File: config.mk
export PLATFORM = ihp-sg13g2
export DESIGN_NAME = uart_alu_sequencer
export DESIGN_NICKNAME = d
export VERILOG_FILES = /design/src/rtl/uart_alu_sequencer.sv
export SDC_FILE = /design/constraint.sdc
export NUM_CORES = 1
export LEC_CHECK = 0
export ABC_AREA = 0
export BUFFER_PORTS_ARGS = -buffer_cell sg13g2_buf_4
export CAP_MARGIN = 10
export CORE_ASPECT_RATIO = 0.75
export CORE_UTILIZATION = 44
export DETAILED_ROUTE_END_ITERATION = 7
export PLACE_DENSITY = 0.69
export SLEW_MARGIN = 20
export SYNTH_ARGS = -nofsm -noshare
export SYNTH_HDL_FRONTEND = slang
export SYNTH_SLANG_ARGS = --single-unit
File: constraint.sdc
create_clock -name clk -period 1.7 [get_ports clk]
set_input_delay 0.34 -clock clk [delete_from_list [all_inputs] [get_ports clk]]
set_output_delay 0.34 -clock clk [all_outputs]
set_load 0.05 [all_outputs]
File: src/rtl/uart_alu_sequencer.sv
// uart_alu_sequencer: gathers operand A, operand B and opcode bytes from the
// UART receiver, presents them to the ALU, waits ALU_LAT cycles, captures the
// result and hands it to the UART transmitter with a start/done handshake.
// Only one frame is in flight at a time.
// Optional feature macro: RX_TIMEOUT_EN (inter-byte timeout in WAIT_B/WAIT_OP).
module uart_alu_sequencer #(
   parameter int DATA_W         = 8,
   parameter int ALU_LAT        = 1,
   parameter int TIMEOUT_CYCLES = 1000000
) (
   input  logic              clk,
   input  logic              reset,
   input  logic [DATA_W-1:0] i_rx_data,
   input  logic              i_rx_done,
   input  logic [DATA_W-1:0] i_alu_result,
   input  logic              i_tx_done,
   output logic [DATA_W-1:0] o_datoA,
   output logic [DATA_W-1:0] o_datoB,
   output logic [DATA_W-1:0] o_opcode,
   output logic [DATA_W-1:0] o_tx_data,
   output logic              o_tx_start,
   output logic              o_busy,
   output logic              o_drop,
   output logic              o_error
);

   typedef enum logic [2:0] {
      WAIT_A,
      WAIT_B,
      WAIT_OP,
      EXEC,
      SEND,
      WAIT_TX
   } state_t;

   // ALU_LAT is limited to 1..15, so four bits hold the settle count
   localparam int CNT_W = 4;

   state_t           state_q;
   state_t           state_d;
   logic [CNT_W-1:0] settle_q;
   logic             load_a;
   logic             load_b;
   logic             load_op;
   logic             capture;
   logic             drop_d;
   logic             drop_q;
   logic             timeout_hit;

   // State register; reset abandons any partial frame or pending transmission
   always_ff @(posedge clk or negedge reset) begin
      if (!reset) state_q <= WAIT_A;
      else        state_q <= state_d;
   end

   // Next-state and datapath strobes; bytes arriving while busy are dropped
   always_comb begin
      state_d = state_q;
      load_a  = 1'b0;
      load_b  = 1'b0;
      load_op = 1'b0;
      capture = 1'b0;
      drop_d  = 1'b0;
      unique case (state_q)
         WAIT_A: begin
            if (i_rx_done) begin
               load_a  = 1'b1;
               state_d = WAIT_B;
            end
         end
         WAIT_B: begin
            if (i_rx_done) begin
               load_b  = 1'b1;
               state_d = WAIT_OP;
            end else if (timeout_hit) begin
               state_d = WAIT_A;
            end
         end
         WAIT_OP: begin
            if (i_rx_done) begin
               load_op = 1'b1;
               state_d = EXEC;
            end else if (timeout_hit) begin
               state_d = WAIT_A;
            end
         end
         EXEC: begin
            drop_d = i_rx_done;
            if (settle_q == CNT_W'(1)) begin
               capture = 1'b1;
               state_d = SEND;
            end
         end
         SEND: begin
            drop_d  = i_rx_done;
            state_d = WAIT_TX;
         end
         WAIT_TX: begin
            if (i_tx_done) begin
               state_d = WAIT_A;
               if (i_rx_done) begin
                  load_a  = 1'b1;
                  state_d = WAIT_B;
               end
            end else begin
               drop_d = i_rx_done;
            end
         end
         default: state_d = WAIT_A;
      endcase
   end

   // Operand, opcode and result registers hold until the next frame rewrites them
   always_ff @(posedge clk or negedge reset) begin
      if (!reset) begin
         o_datoA   <= '0;
         o_datoB   <= '0;
         o_opcode  <= '0;
         o_tx_data <= '0;
      end else begin
         if (load_a)  o_datoA   <= i_rx_data;
         if (load_b)  o_datoB   <= i_rx_data;
         if (load_op) o_opcode  <= i_rx_data;
         if (capture) o_tx_data <= i_alu_result;
      end
   end

   // Settle counter: loaded with the ALU latency on the opcode byte, counts down in EXEC
   always_ff @(posedge clk or negedge reset) begin
      if (!reset)                 settle_q <= '0;
      else if (load_op)           settle_q <= CNT_W'(ALU_LAT);
      else if (state_q == EXEC)   settle_q <= settle_q - CNT_W'(1);
   end

   // Drop indication is registered so it appears the cycle after the discarded byte
   always_ff @(posedge clk or negedge reset) begin
      if (!reset) drop_q <= 1'b0;
      else        drop_q <= drop_d;
   end

`ifdef RX_TIMEOUT_EN
   localparam int TO_W = (TIMEOUT_CYCLES > 2) ? $clog2(TIMEOUT_CYCLES) : 1;

   logic [TO_W-1:0] to_cnt_q;
   logic            in_rx_wait;
   logic            error_q;

   assign in_rx_wait  = (state_q == WAIT_B) || (state_q == WAIT_OP);
   assign timeout_hit = in_rx_wait && (to_cnt_q == TO_W'(TIMEOUT_CYCLES - 1));

   // Inter-byte timer: runs only while waiting for B or opcode, restarts on every accepted byte
   always_ff @(posedge clk or negedge reset) begin
      if (!reset)                        to_cnt_q <= '0;
      else if (!in_rx_wait || i_rx_done) to_cnt_q <= '0;
      else                               to_cnt_q <= to_cnt_q + TO_W'(1);
   end

   // Error pulse on an abort; a byte landing on the timeout cycle takes priority
   always_ff @(posedge clk or negedge reset) begin
      if (!reset) error_q <= 1'b0;
      else        error_q <= timeout_hit && !i_rx_done;
   end

   assign o_error = error_q;
`else
   assign timeout_hit = 1'b0;
   assign o_error     = 1'b0;
`endif

   assign o_tx_start = (state_q == SEND);
   assign o_busy     = (state_q == EXEC) || (state_q == SEND) || (state_q == WAIT_TX);
   assign o_drop     = drop_q;

endmodule

# [Yosys cells after proc, flatten, opt, wreduce, memory -nomap -nowiden]
# Index checks and enable logic that the tools add are counted.
[word_totals] regBits=40 latchBits=0 ram_bits=0 romBits=0 n_memories=0
[classes] addsub=1 n_mul=0 div_mod_pow=0 magnitude_cmp=0 eq_ne=11 n_shift=0 mux=18 bitwise=0 n_reduce_logical=6
[ops] operator="3-bit one-hot mux with 6 select lines" count=1
[ops] operator="3-bit 2-to-1 mux" count=5
[ops] operator="2-bit inequality test (second input constant)" count=5
[ops] operator="1-bit 2-to-1 mux" count=8
[ops] operator="4-bit 2-to-1 mux" count=2
[ops] operator="3-bit by 2-bit equality test with 1-bit output (second input constant)" count=2
[ops] operator="3-bit equality test (second input constant)" count=2
[ops] operator="5-bit AND reduction" count=1
[ops] operator="4-bit by 1-bit equality test with 1-bit output (second input constant)" count=1
[ops] operator="1-bit one-hot mux with 2 select lines" count=2
[ops] operator="4-bit by 1-bit subtractor with 4-bit output (second input constant)" count=1
[ops] operator="3-bit by 1-bit equality test with 1-bit output (second input constant)" count=1
[ops] operator="3-bit logical NOT" count=1
[ops] operator="1-bit logical OR" count=2
[ops] operator="2-bit nonzero test" count=1
[ops] operator="2-bit OR reduction" count=1

# [Logic depth before layout (Yosys ltp)]
# Gate-level depths: netlist of run 1.
[depth] depth_word=3 mapped_depth=6

# [Least setup slack after synthesis of run 1]
# No wires, ideal clock.
[synth_timing] kind="register -> output" start="register state_q[2]" end="output o_tx_start" arrival_time_ps=802 required_ps=1360 slack_ps=558 path_stages_with_launch=4 n_path_buf=1 cell_sequence="dfrbpq_1 buf_1 nand2b_1 nor2_1"
[synth_between] elab_chain_len=1
[synth_rtl] item="start: declaration" line="39" source="state_t state_q;"
[synth_rtl] item="start signal: assignment" line="53" source="else state_q <= state_d;"
[synth_rtl] item="3-bit equality test" line="170" source="assign o_tx_start = (state_q == SEND);"
[synth_rtl] item="end: declaration" line="21" source="output logic o_tx_start,"
# No other way between the ends.

# [Worst setup path in the final report of run 1]
[layout_timing] start="register state_q[1]" end="output o_busy"
[layout_between] elab_chain_len=3 elab_cells_between_ends=5
[layout_rtl] item="3-bit by 2-bit equality test with 1-bit output / 3-bit equality test (equally long branches)" line="171" source="assign o_busy = (state_q == EXEC) || (state_q == SEND) || (state_q == WAIT_TX);"
[layout_rtl] item="1-bit logical OR" line="171"
[layout_rtl] item="1-bit logical OR *" line="171"
[layout_rtl] item="end: declaration" line="22" source="output logic o_busy,"
# Every way passes the cells marked *; elsewhere a longest branch is shown, timed or not.

==> qor.csv, run 1 <==
metric;value;unit
status;finished clean;
ir_worst_vdd;6.603;mV
layout_common_cells;buf_4 (63), dfrbpq_1 (40), mux2_1 (24), nor2_1 (19);
power_frac_comb;44.1;%
metal3_length;3203;um
fp.dieH;111.7;um
wl;6823;um
worstPathRequired;1.36;ns
start_util;47.24;%
p_int;2891;uW
dr.pass1.iters;4;
syn_nets;198;
clkPwrFrac;8.8;%
p_total;4408;uW
synth-simple-area-share;18.39;%
skew;0.005666;ns
root_buffer;buf_4;
clockBufferDepth;2;
ys_ff_latch;40;
slew_headroom;87.35;%
critPathMaxFanout;7;
postCtsSetupBuffers;0;
wl_metal2;3484;um
p_sw_share;34.41;%
r2r_end;o_opcode[3]$_DFFE_PN0P_;
area_growth;26.54;%
worstPathArrival;1.06;ns
yosysUniqueCellTypes;27;
whs_path_depth;2;
fp.dieW;137.3;um
drt-wirelength-per-cell;27.51;um
hold_class;in -> reg;
numCtsBuffers;9;
setup_violations;0;
p_seq_share;47.1;%
avgViaCountPerCell;6.206;
initialDrtViolationCount;100;
min_period;1.400;ns
synth_warnings;1;
cts_tree;done;
antenna_found_initial;0;
period_share;82.36;%
cts.clk_slew.worst_paths;0.04;ns
syn_inst;178;
worstHoldEndpoint;o_drop$_DFF_PN0_;
dp_slack;0.3908;ns
h-tree-depth;3;
regToRegSetupSlack;0.44;ns
gp_congestion;0.5206;
cts_sinks;40;
crit_path_start_kind;flop;
grt_pass1_vias;1613;
taps;0;
grt_pass1_wl;10860;um
grt_max_degree;9;
n_fill_cell;355;
busiest_layer;Metal2;
avgSynthCellArea;19.40;um^2
timing.rr.start;state_q[2]$_DFFE_PN0P_;
setup_ws;0.2998;ns
synth.area.mux_share;12.61;%
portBuffers;54;
path_class;reg -> out;
end_kind;primary output;
io_pins;56;
powerDensity;1009;nW/um^2
finalSetupTns;0;ns
wl_metal4;135;um
min_from;i_rx_done;
drcViolationCount;0;
post_cts_resized;0;
max_freq;714.2;MHz
drive_above_1_share;27.42;%
layout.nets;270;
ys.flop_type;dfrbpq_1;
dp_hpwl;5550;um
metal2_usage;16.20;%
hold_ws;0.2819;ns
drv_fanout;0;
grt-ovfl-total;0;
rsz0062_at_grt;false;
drv_cap;0;
use_metal3;10.58;%
n_antenna_cell;0;
grt_usage;6.499;%
ys_seq_area_share;56.76;%
finalMaxSlewViolations;0;
cts_hold_buffers;0;
synth-compound-area-share;5.930;%
num_vias;1539;
report.final.hold_viol_count;0;
clock_latency;0.23;ns
metal4_usage;0;%
drtAntennaViolNets;0;
leakage;0.2190;uW
tightest_slew;0.3172;ns
synth_comb_area_leader;simple AND/OR/NAND/NOR gates;
core;7308;um^2
num_rows;19;
synth_xor_area_share;0.8409;%
mostFrequentLayoutCell;buf_4;
power.switching;1517;uW
die_area;15340;um^2
synth_area;3453;um^2
r2r_cells;5;
==> sequential cells by signal, summed over array words and instances, names as in the netlist <==
name / flops
o_datoA: 8
o_datoB: 8
o_drop: 1
o_opcode: 8
o_tx_data: 8
settle_q: 4
state_q: 3
==> power groups by stage <==
stage	sequential, uW	combinational (uW)	clock, uW
2_1_floorplan	2590	801	0
3_3_place_gp	2070	1910	0
3_5_place_dp	2090	1960	0
4_1_cts	2080	1960	399
5_1_grt	2120	2080	432
6_report	2070	1950	389
==> logic make-up after synthesis <==
group | count (synthesis)
xor gates and xnor gates | 2
muxes | 24
other | 1
and+or+nand+nor | 70
AOI/OAI and AO/OA | 21
buffers and inverters | 20
DFF | 40
==> layer usage <==
layer | vias to the layer above | share of wire [%]
Metal1 | 788 | -
Metal5 | - | 0
Metal3 | 46 | 47
Metal4 | 0 | 2.0
Metal2 | 705 | 51
==> stage by stage <==
step	instance area (um^2)	instances	util [%]
6_report	4369	248	59.78
5_1_grt	4369	248	59.78
4_1_cts	4369	248	59.78
3_5_place_dp	4238	239	57.99
3_3_place_gp	4238	239	57.99
2_1_floorplan	3453	178	-
==> critical path, stage by stage, from the launching register on <==
cell and delay, ns:
dfrbpq_1 0.26, nand3b_1 0.32, nand2_1 0.11, buf_4 0.15
==> cells in the mapped netlist, drive strengths merged, types with 2 or more instances <==
library cell  instances  share of area, %
o21ai                13               3.4
and2                  5               1.3
nand3                10               2.6
a22oi                 8               2.5
mux2                 24                13
nand2                 4              0.84
inv                   9               1.5
nand2b                5               1.3
nor2b                 3               1.0
nand3b                2              0.74
nor2                 19               4.0
nor3                 17               4.5
buf                  11               3.8
dfrbpq               40                57
==> cell type report <==
class / count / area (um^2) / area share [%]
Clock buffer: 9 / 130.6 / 2.990
Inverter: 9 / 50.80 / 1.163
Multi-Input combinational cell: 117 / 1305 / 29.86
Sequential cell: 40 / 1960 / 44.85
Timing Repair Buffer: 72 / 916.3 / 20.97
Tie cell: 1 / 7.258 / 0.1661
==> worst max path at each step <==
stage	end	slack [ns]	cells after the start	start
after global placement	o_datoB[2]$_DFFE_PN0P_	0.46	5	i_rx_done
after CTS	o_busy	0.30	3	state_q[1]$_DFFE_PN0P_
final	o_busy	0.30	3	state_q[1]$_DFFE_PN0P_
after detailed placement	o_datoA[1]$_DFFE_PN0P_	0.39	6	i_rx_done
after floorplan	o_tx_start	0.56	3	state_q[2]$_DFFE_PN0P_
after global routing	o_busy	0.22	3	state_q[1]$_DFFE_PN0P_
Note: power is estimated with default switching activity, not from simulation.
==> run 2, diff against run 1 <==
==> constraint.sdc (replaced) <==
create_clock -name clk -period 1.35 [get_ports clk]
set_input_delay 0.27 -clock clk [delete_from_list [all_inputs] [get_ports clk]]
set_output_delay 0.27 -clock clk [all_outputs]
set_load 0.05 [all_outputs]
==> run 2 against run 1 <==
Sequential power grew 26%. Critical path depth is the same. Non-clock buffer count grew 4. Via count grew 0.97%. Clock-buffer cell count is the same. Critical path type unchanged. Largest cell class unchanged. Sequential share of layout area shrank 0.31 points. Register-to-register slack lost 0.20 ns.
==> qor.csv, run 2 (same netlist as run 1, synthesis figures left out) <==
metric;value;unit
setup_violations;0;
path_cells;nand2b_1, nor2_1, buf_4;
wl_metal2;3598;um
layout.nets;274;
critPathMaxStageDelay;0.23;ns
avgViaCountPerCell;6.167;
clockBufferDepth;2;
drt-wirelength-per-cell;27.86;um
num_vias;1554;
critical-path-slowest-cell;dfrbpq_1;
skew;0.003443;ns
rsz0062_at_grt;false;
drv_cap;0;
num_rows;19;
multi_input_area;1305;um^2
drive_above_1_share;27.38;%
cts_sinks;40;
min_period;1.116;ns
hold_ws;0.2105;ns
drcViolationCount;0;
finalMaxSlewViolations;0;
drv_fanout;0;
dp_hpwl;5582;um
grt_max_degree;9;
cts.clk_slew.worst_paths;0.04;ns
ff_latch_area;1960;um^2
core;7308;um^2
grt_usage;6.795;%
tightest_slew;0.2539;ns
io_pins;56;
fp.dieH;111.7;um
setup_ws;0.2337;ns
drtAntennaViolNets;0;
dr.pass1.iters;4;
hold_class;in -> reg;
grt_pass1_vias;1642;
taps;0;
area_growth;27.43;%
antenna_found_initial;0;
n_antenna_cell;0;
h-tree-depth;3;
report.final.hold_viol_count;0;
fp.dieW;137.3;um
gp_congestion;0.5144;
wl_metal4;227;um
fin_util;60.20;%
status;finished clean;
worstPathArrival;0.85;ns
die_area;15340;um^2
leakage;0.2152;uW
critPathMaxFanout;7;
clock_latency;0.22;ns
grt-ovfl-total;0;
post_cts_resized;0;
finalSetupTns;0;ns
wl;7021;um
worstPathRequired;1.08;ns
powerDensity;1266;nW/um^2
metal3_length;3195;um
max_freq;895.9;MHz
grt_pass1_wl;11400;um
portBuffers;54;
initialDrtViolationCount;97;
dp_slack;0.1597;ns
mostFrequentLayoutCell;buf_4;
period_share;82.69;%
slew_headroom;89.88;%
layout_common_cells;buf_4 (63), dfrbpq_1 (40), mux2_1 (24), buf_1 (20), nor2_1 (19);
root_buffer;buf_4;
end_kind;primary output;
cts_tree;done;
path_class;reg -> out;
ir_worst_vdd;7.725;mV
crit_path_start_kind;flop;
start_util;47.24;%
n_fill_cell;369;
numCtsBuffers;9;
run 2: cell types whose count changed in the layout (fill, tap and decap cells not counted), sizes merged:
| cell | change |
|---|---|
| buf | +4 |
run 2: stage by stage:
step	area [um^2]	total power, uW	instances
after floorplan	3453	4275	178
after global placement	4255	5030	241
after detailed placement	4255	5102	241
after CTS	4385	5610	250
after global routing	4400	5874	252
final	4400	5572	252
run 2: final timing paths:
path	from	end	slack (ns)	cells after the start
worst max-delay path	state_q[1]$_DFFE_PN0P_	o_tx_start	0.23	3
worst min-delay path	i_rx_done	o_drop$_DFF_PN0_	0.21	2
worst max register to register	state_q[0]$_DFFE_PN0P_	o_datoA[6]$_DFFE_PN0P_	0.24	6
worst min register to register	settle_q[3]$_DFFE_PN0P_	settle_q[3]$_DFFE_PN0P_	0.32	1
max in group asynchronous	reset	o_tx_data[5]$_DFFE_PN0P_	0.80	2
min in group asynchronous	reset	state_q[2]$_DFFE_PN0P_	0.25	1
run 2: worst max-delay path, delay by kind of cell, from the launching register on:
| family | cells | cell delay (ns) |
|---|---|---|
| AND/OR/NAND/NOR | 2 | 0.24 |
| flip-flops | 1 | 0.23 |
| buffers and inverters | 1 | 0.14 |
run 2: routing by layer:
metal | track usage (%) | part of all wire (%) | vias to the layer above
Metal4 | 0 | 3.2 | 0
Metal3 | 10.65 | 46 | 45
Metal2 | 17.51 | 51 | 709
Metal5 | 0 | 0 | -
Metal1 | - | - | 800
run 2: what timing repair did:
action	CTS	global route
setup buffers	0	2
endpoints found under the setup margin	0	1
endpoints found under the hold margin	0	0
hold buffers	0	0
run 2: cell type report:
type | instances | share of cell area [%]
clock buffers | 9 | 2.969
inverters | 9 | 1.155
multi-input cells | 117 | 29.65
flip-flops and latches | 40 | 44.54
tie cells | 1 | 0.1649
repair buffers | 76 | 21.53
run 2: power by group:
part           switching (uW)  total (uW)  internal (uW)
combinational            1430        2470           1050
clock                     250         494            244
sequential                240        2600           2360
total                    1920        5570           3660
==> run 3, diff against run 2 <==
--- a/config.mk
+++ b/config.mk
@@ -11,7 +11,7 @@
 export CORE_ASPECT_RATIO = 0.75
 export CORE_UTILIZATION = 44
 export DETAILED_ROUTE_END_ITERATION = 7
-export PLACE_DENSITY = 0.69
+export PLACE_DENSITY = 0.72
 export SLEW_MARGIN = 20
 export SYNTH_ARGS = -nofsm -noshare
 export SYNTH_HDL_FRONTEND = slang
==> constraint.sdc (replaced) <==
create_clock -name clk -period 1 [get_ports clk]
set_input_delay 0.2 -clock clk [delete_from_list [all_inputs] [get_ports clk]]
set_output_delay 0.2 -clock clk [all_outputs]
set_load 0.05 [all_outputs]
==> run 3 against run 2 <==
The run now ends with negative setup slack unresolved. Clock skew is 0.00078 ns higher. Cell count up 5.6%. First-iteration DRC count shrank 13%. Routed wire length shrank 2.2%. Register-to-register slack worse by 0.24 ns. Critical path depth up 1. Clock-buffer cell count did not move. Design area up 6.4%. Clock power rose by 33%. Via count is 1.6% lower. Sequential power grew 34%. Utilization increased by 3.8 points.
==> qor.csv, run 3 (same netlist as run 1, synthesis figures left out) <==
metric;value;unit
drv_fanout;0;
dp_slack;-0.01201;ns
min_from;i_rx_done;
layout_common_cells;buf_4 (66), dfrbpq_1 (38), mux2_1 (24), nor2_1 (18), nor3_1 (17);
critPathLaunch;state_q[0]$_DFFE_PN0P_;
drcViolationCount;0;
portBuffers;54;
status;finished, violations left;
critPathMaxFanout;7;
cts_tree;done;
clkPwrFrac;8.3;%
avgViaCountPerCell;5.748;
n_fill_cell;350;
dp.cells;252;
wl_metal2;3298;um
metal3_length;3438;um
ir_worst_vdd;13.35;mV
worstPathArrival;0.80;ns
p_int;5252;uW
grt_pass1_wl;10760;um
drv_cap;0;
cts_sinks;40;
hold_class;in -> reg;
fin_util;64.03;%
drive_above_1_share;36.09;%
root_buffer;buf_4;
power.switching;2639;uW
max_freq;997.4;MHz
report.final.hold_viol_count;0;
grt_pass1_vias;1662;
place_area;4396;um^2
n_antenna_cell;0;
p_seq_share;44.2;%
powerDensity;1686;nW/um^2
num_vias;1529;
stdcell_count;266;
die_area;15340;um^2
rsz0062_at_grt;true;
wl;6867;um
drt-wirelength-per-cell;25.82;um
slew_headroom;91.32;%
timing.rr.start;state_q[1]$_DFFE_PN0P_;
drtAntennaViolNets;0;
fp.dieW;137.3;um
violations;negative setup slack;
grt-ovfl-total;0;
clock_latency;0.23;ns
finalMaxSlewViolations;0;
cts_hold_buffers;0;
wl_metal4;130;um
period_share;100.3;%
start_util;47.24;%
final_area;4679;um^2
min_period;1.003;ns
clockBufferDepth;2;
area_growth;35.52;%
taps;0;
num_rows;19;
layout.nets;288;
tightest_slew;0.2178;ns
cts.clk_slew.worst_paths;0.04;ns
dr.pass1.iters;4;
numCtsBuffers;9;
grt_usage;6.439;%
mostFrequentLayoutCell;buf_4;
leakage;0.2062;uW
antenna_found_initial;0;
worstPathRequired;0.80;ns
skew;0.004225;ns
io_pins;56;
initialDrtViolationCount;84;
fp.dieH;111.7;um
setup_violations;1;
path_class;reg -> out;
crit_path_start_kind;flop;
core;7308;um^2
p_sw_share;33.44;%
power_frac_comb;47.4;%
hold_ws;0.1512;ns
setup_ws;-0.002617;ns
grt_max_degree;9;
gp_congestion;0.5289;
end_kind;primary output;
h-tree-depth;3;
dp_hpwl;5434;um
run 3: power groups by stage:
| stage | clock network [uW] | registers (uW) | logic, uW |
|---|---|---|---|
| 2_1_floorplan | 0 | 4410 | 1360 |
| 3_3_place_gp | 0 | 3490 | 3460 |
| 3_5_place_dp | 0 | 3500 | 3510 |
| 4_1_cts | 680 | 3490 | 3680 |
| 5_1_grt | 734 | 3560 | 3970 |
| 6_report | 659 | 3490 | 3740 |
run 3: final timing paths:
check / end / slack [ns] / depth (start not counted)
max: o_tx_start / -0.003 / 4
min: o_drop$_DFF_PN0_ / 0.15 / 2
max reg2reg: o_datoB[2]$_DFFE_PN0P_ / -0.003 / 6
min reg2reg: settle_q[3]$_DFFE_PN0P_ / 0.32 / 1
max in group asynchronous: o_opcode[1]$_DFFE_PN0P_ / 0.49 / 3
min in group asynchronous: o_opcode[4]$_DFFE_PN0P_ / 0.19 / 1
run 3: through the flow:
stage / power [uW] / setup TNS [ns]
final: 7891 / -0.002617
after global routing: 8264 / -0.3712
after global placement: 6948 / 0
after floorplan: 5774 / 0
after CTS: 7850 / -0.03568
after detailed placement: 7008 / -0.04170
run 3: cell type report:
type | count | area (um^2) | area share [%]
Clock buffer | 9 | 130.6 | 2.792
Timing Repair Buffer | 90 | 1205 | 25.75
Inverter | 9 | 50.80 | 1.086
Sequential cell | 40 | 1963 | 41.95
Multi-Input combinational cell | 117 | 1323 | 28.27
Tie cell | 1 | 7.258 | 0.1551
run 3: metal layers:
metal	up-vias	share of wire, %	global-route usage [%]
Metal1	828	-	-
Metal4	0	1.9	0.1248
Metal2	676	48	14.51
Metal5	-	0	0
Metal3	25	50	11.51
run 3: critical path, stage by stage (launching register included):
cell	delay [ns]
dfrbpq_1	0.18
buf_2	0.11
buf_4	0.10
nor2_2	0.08
buf_8	0.10
run 3: timing repair:
action                                  CTS  global route
pin swaps                                 1             3
endpoints found under the setup margin    2            25
resized for setup                         9            16
setup buffers                             4             1
cloned                                    0             0
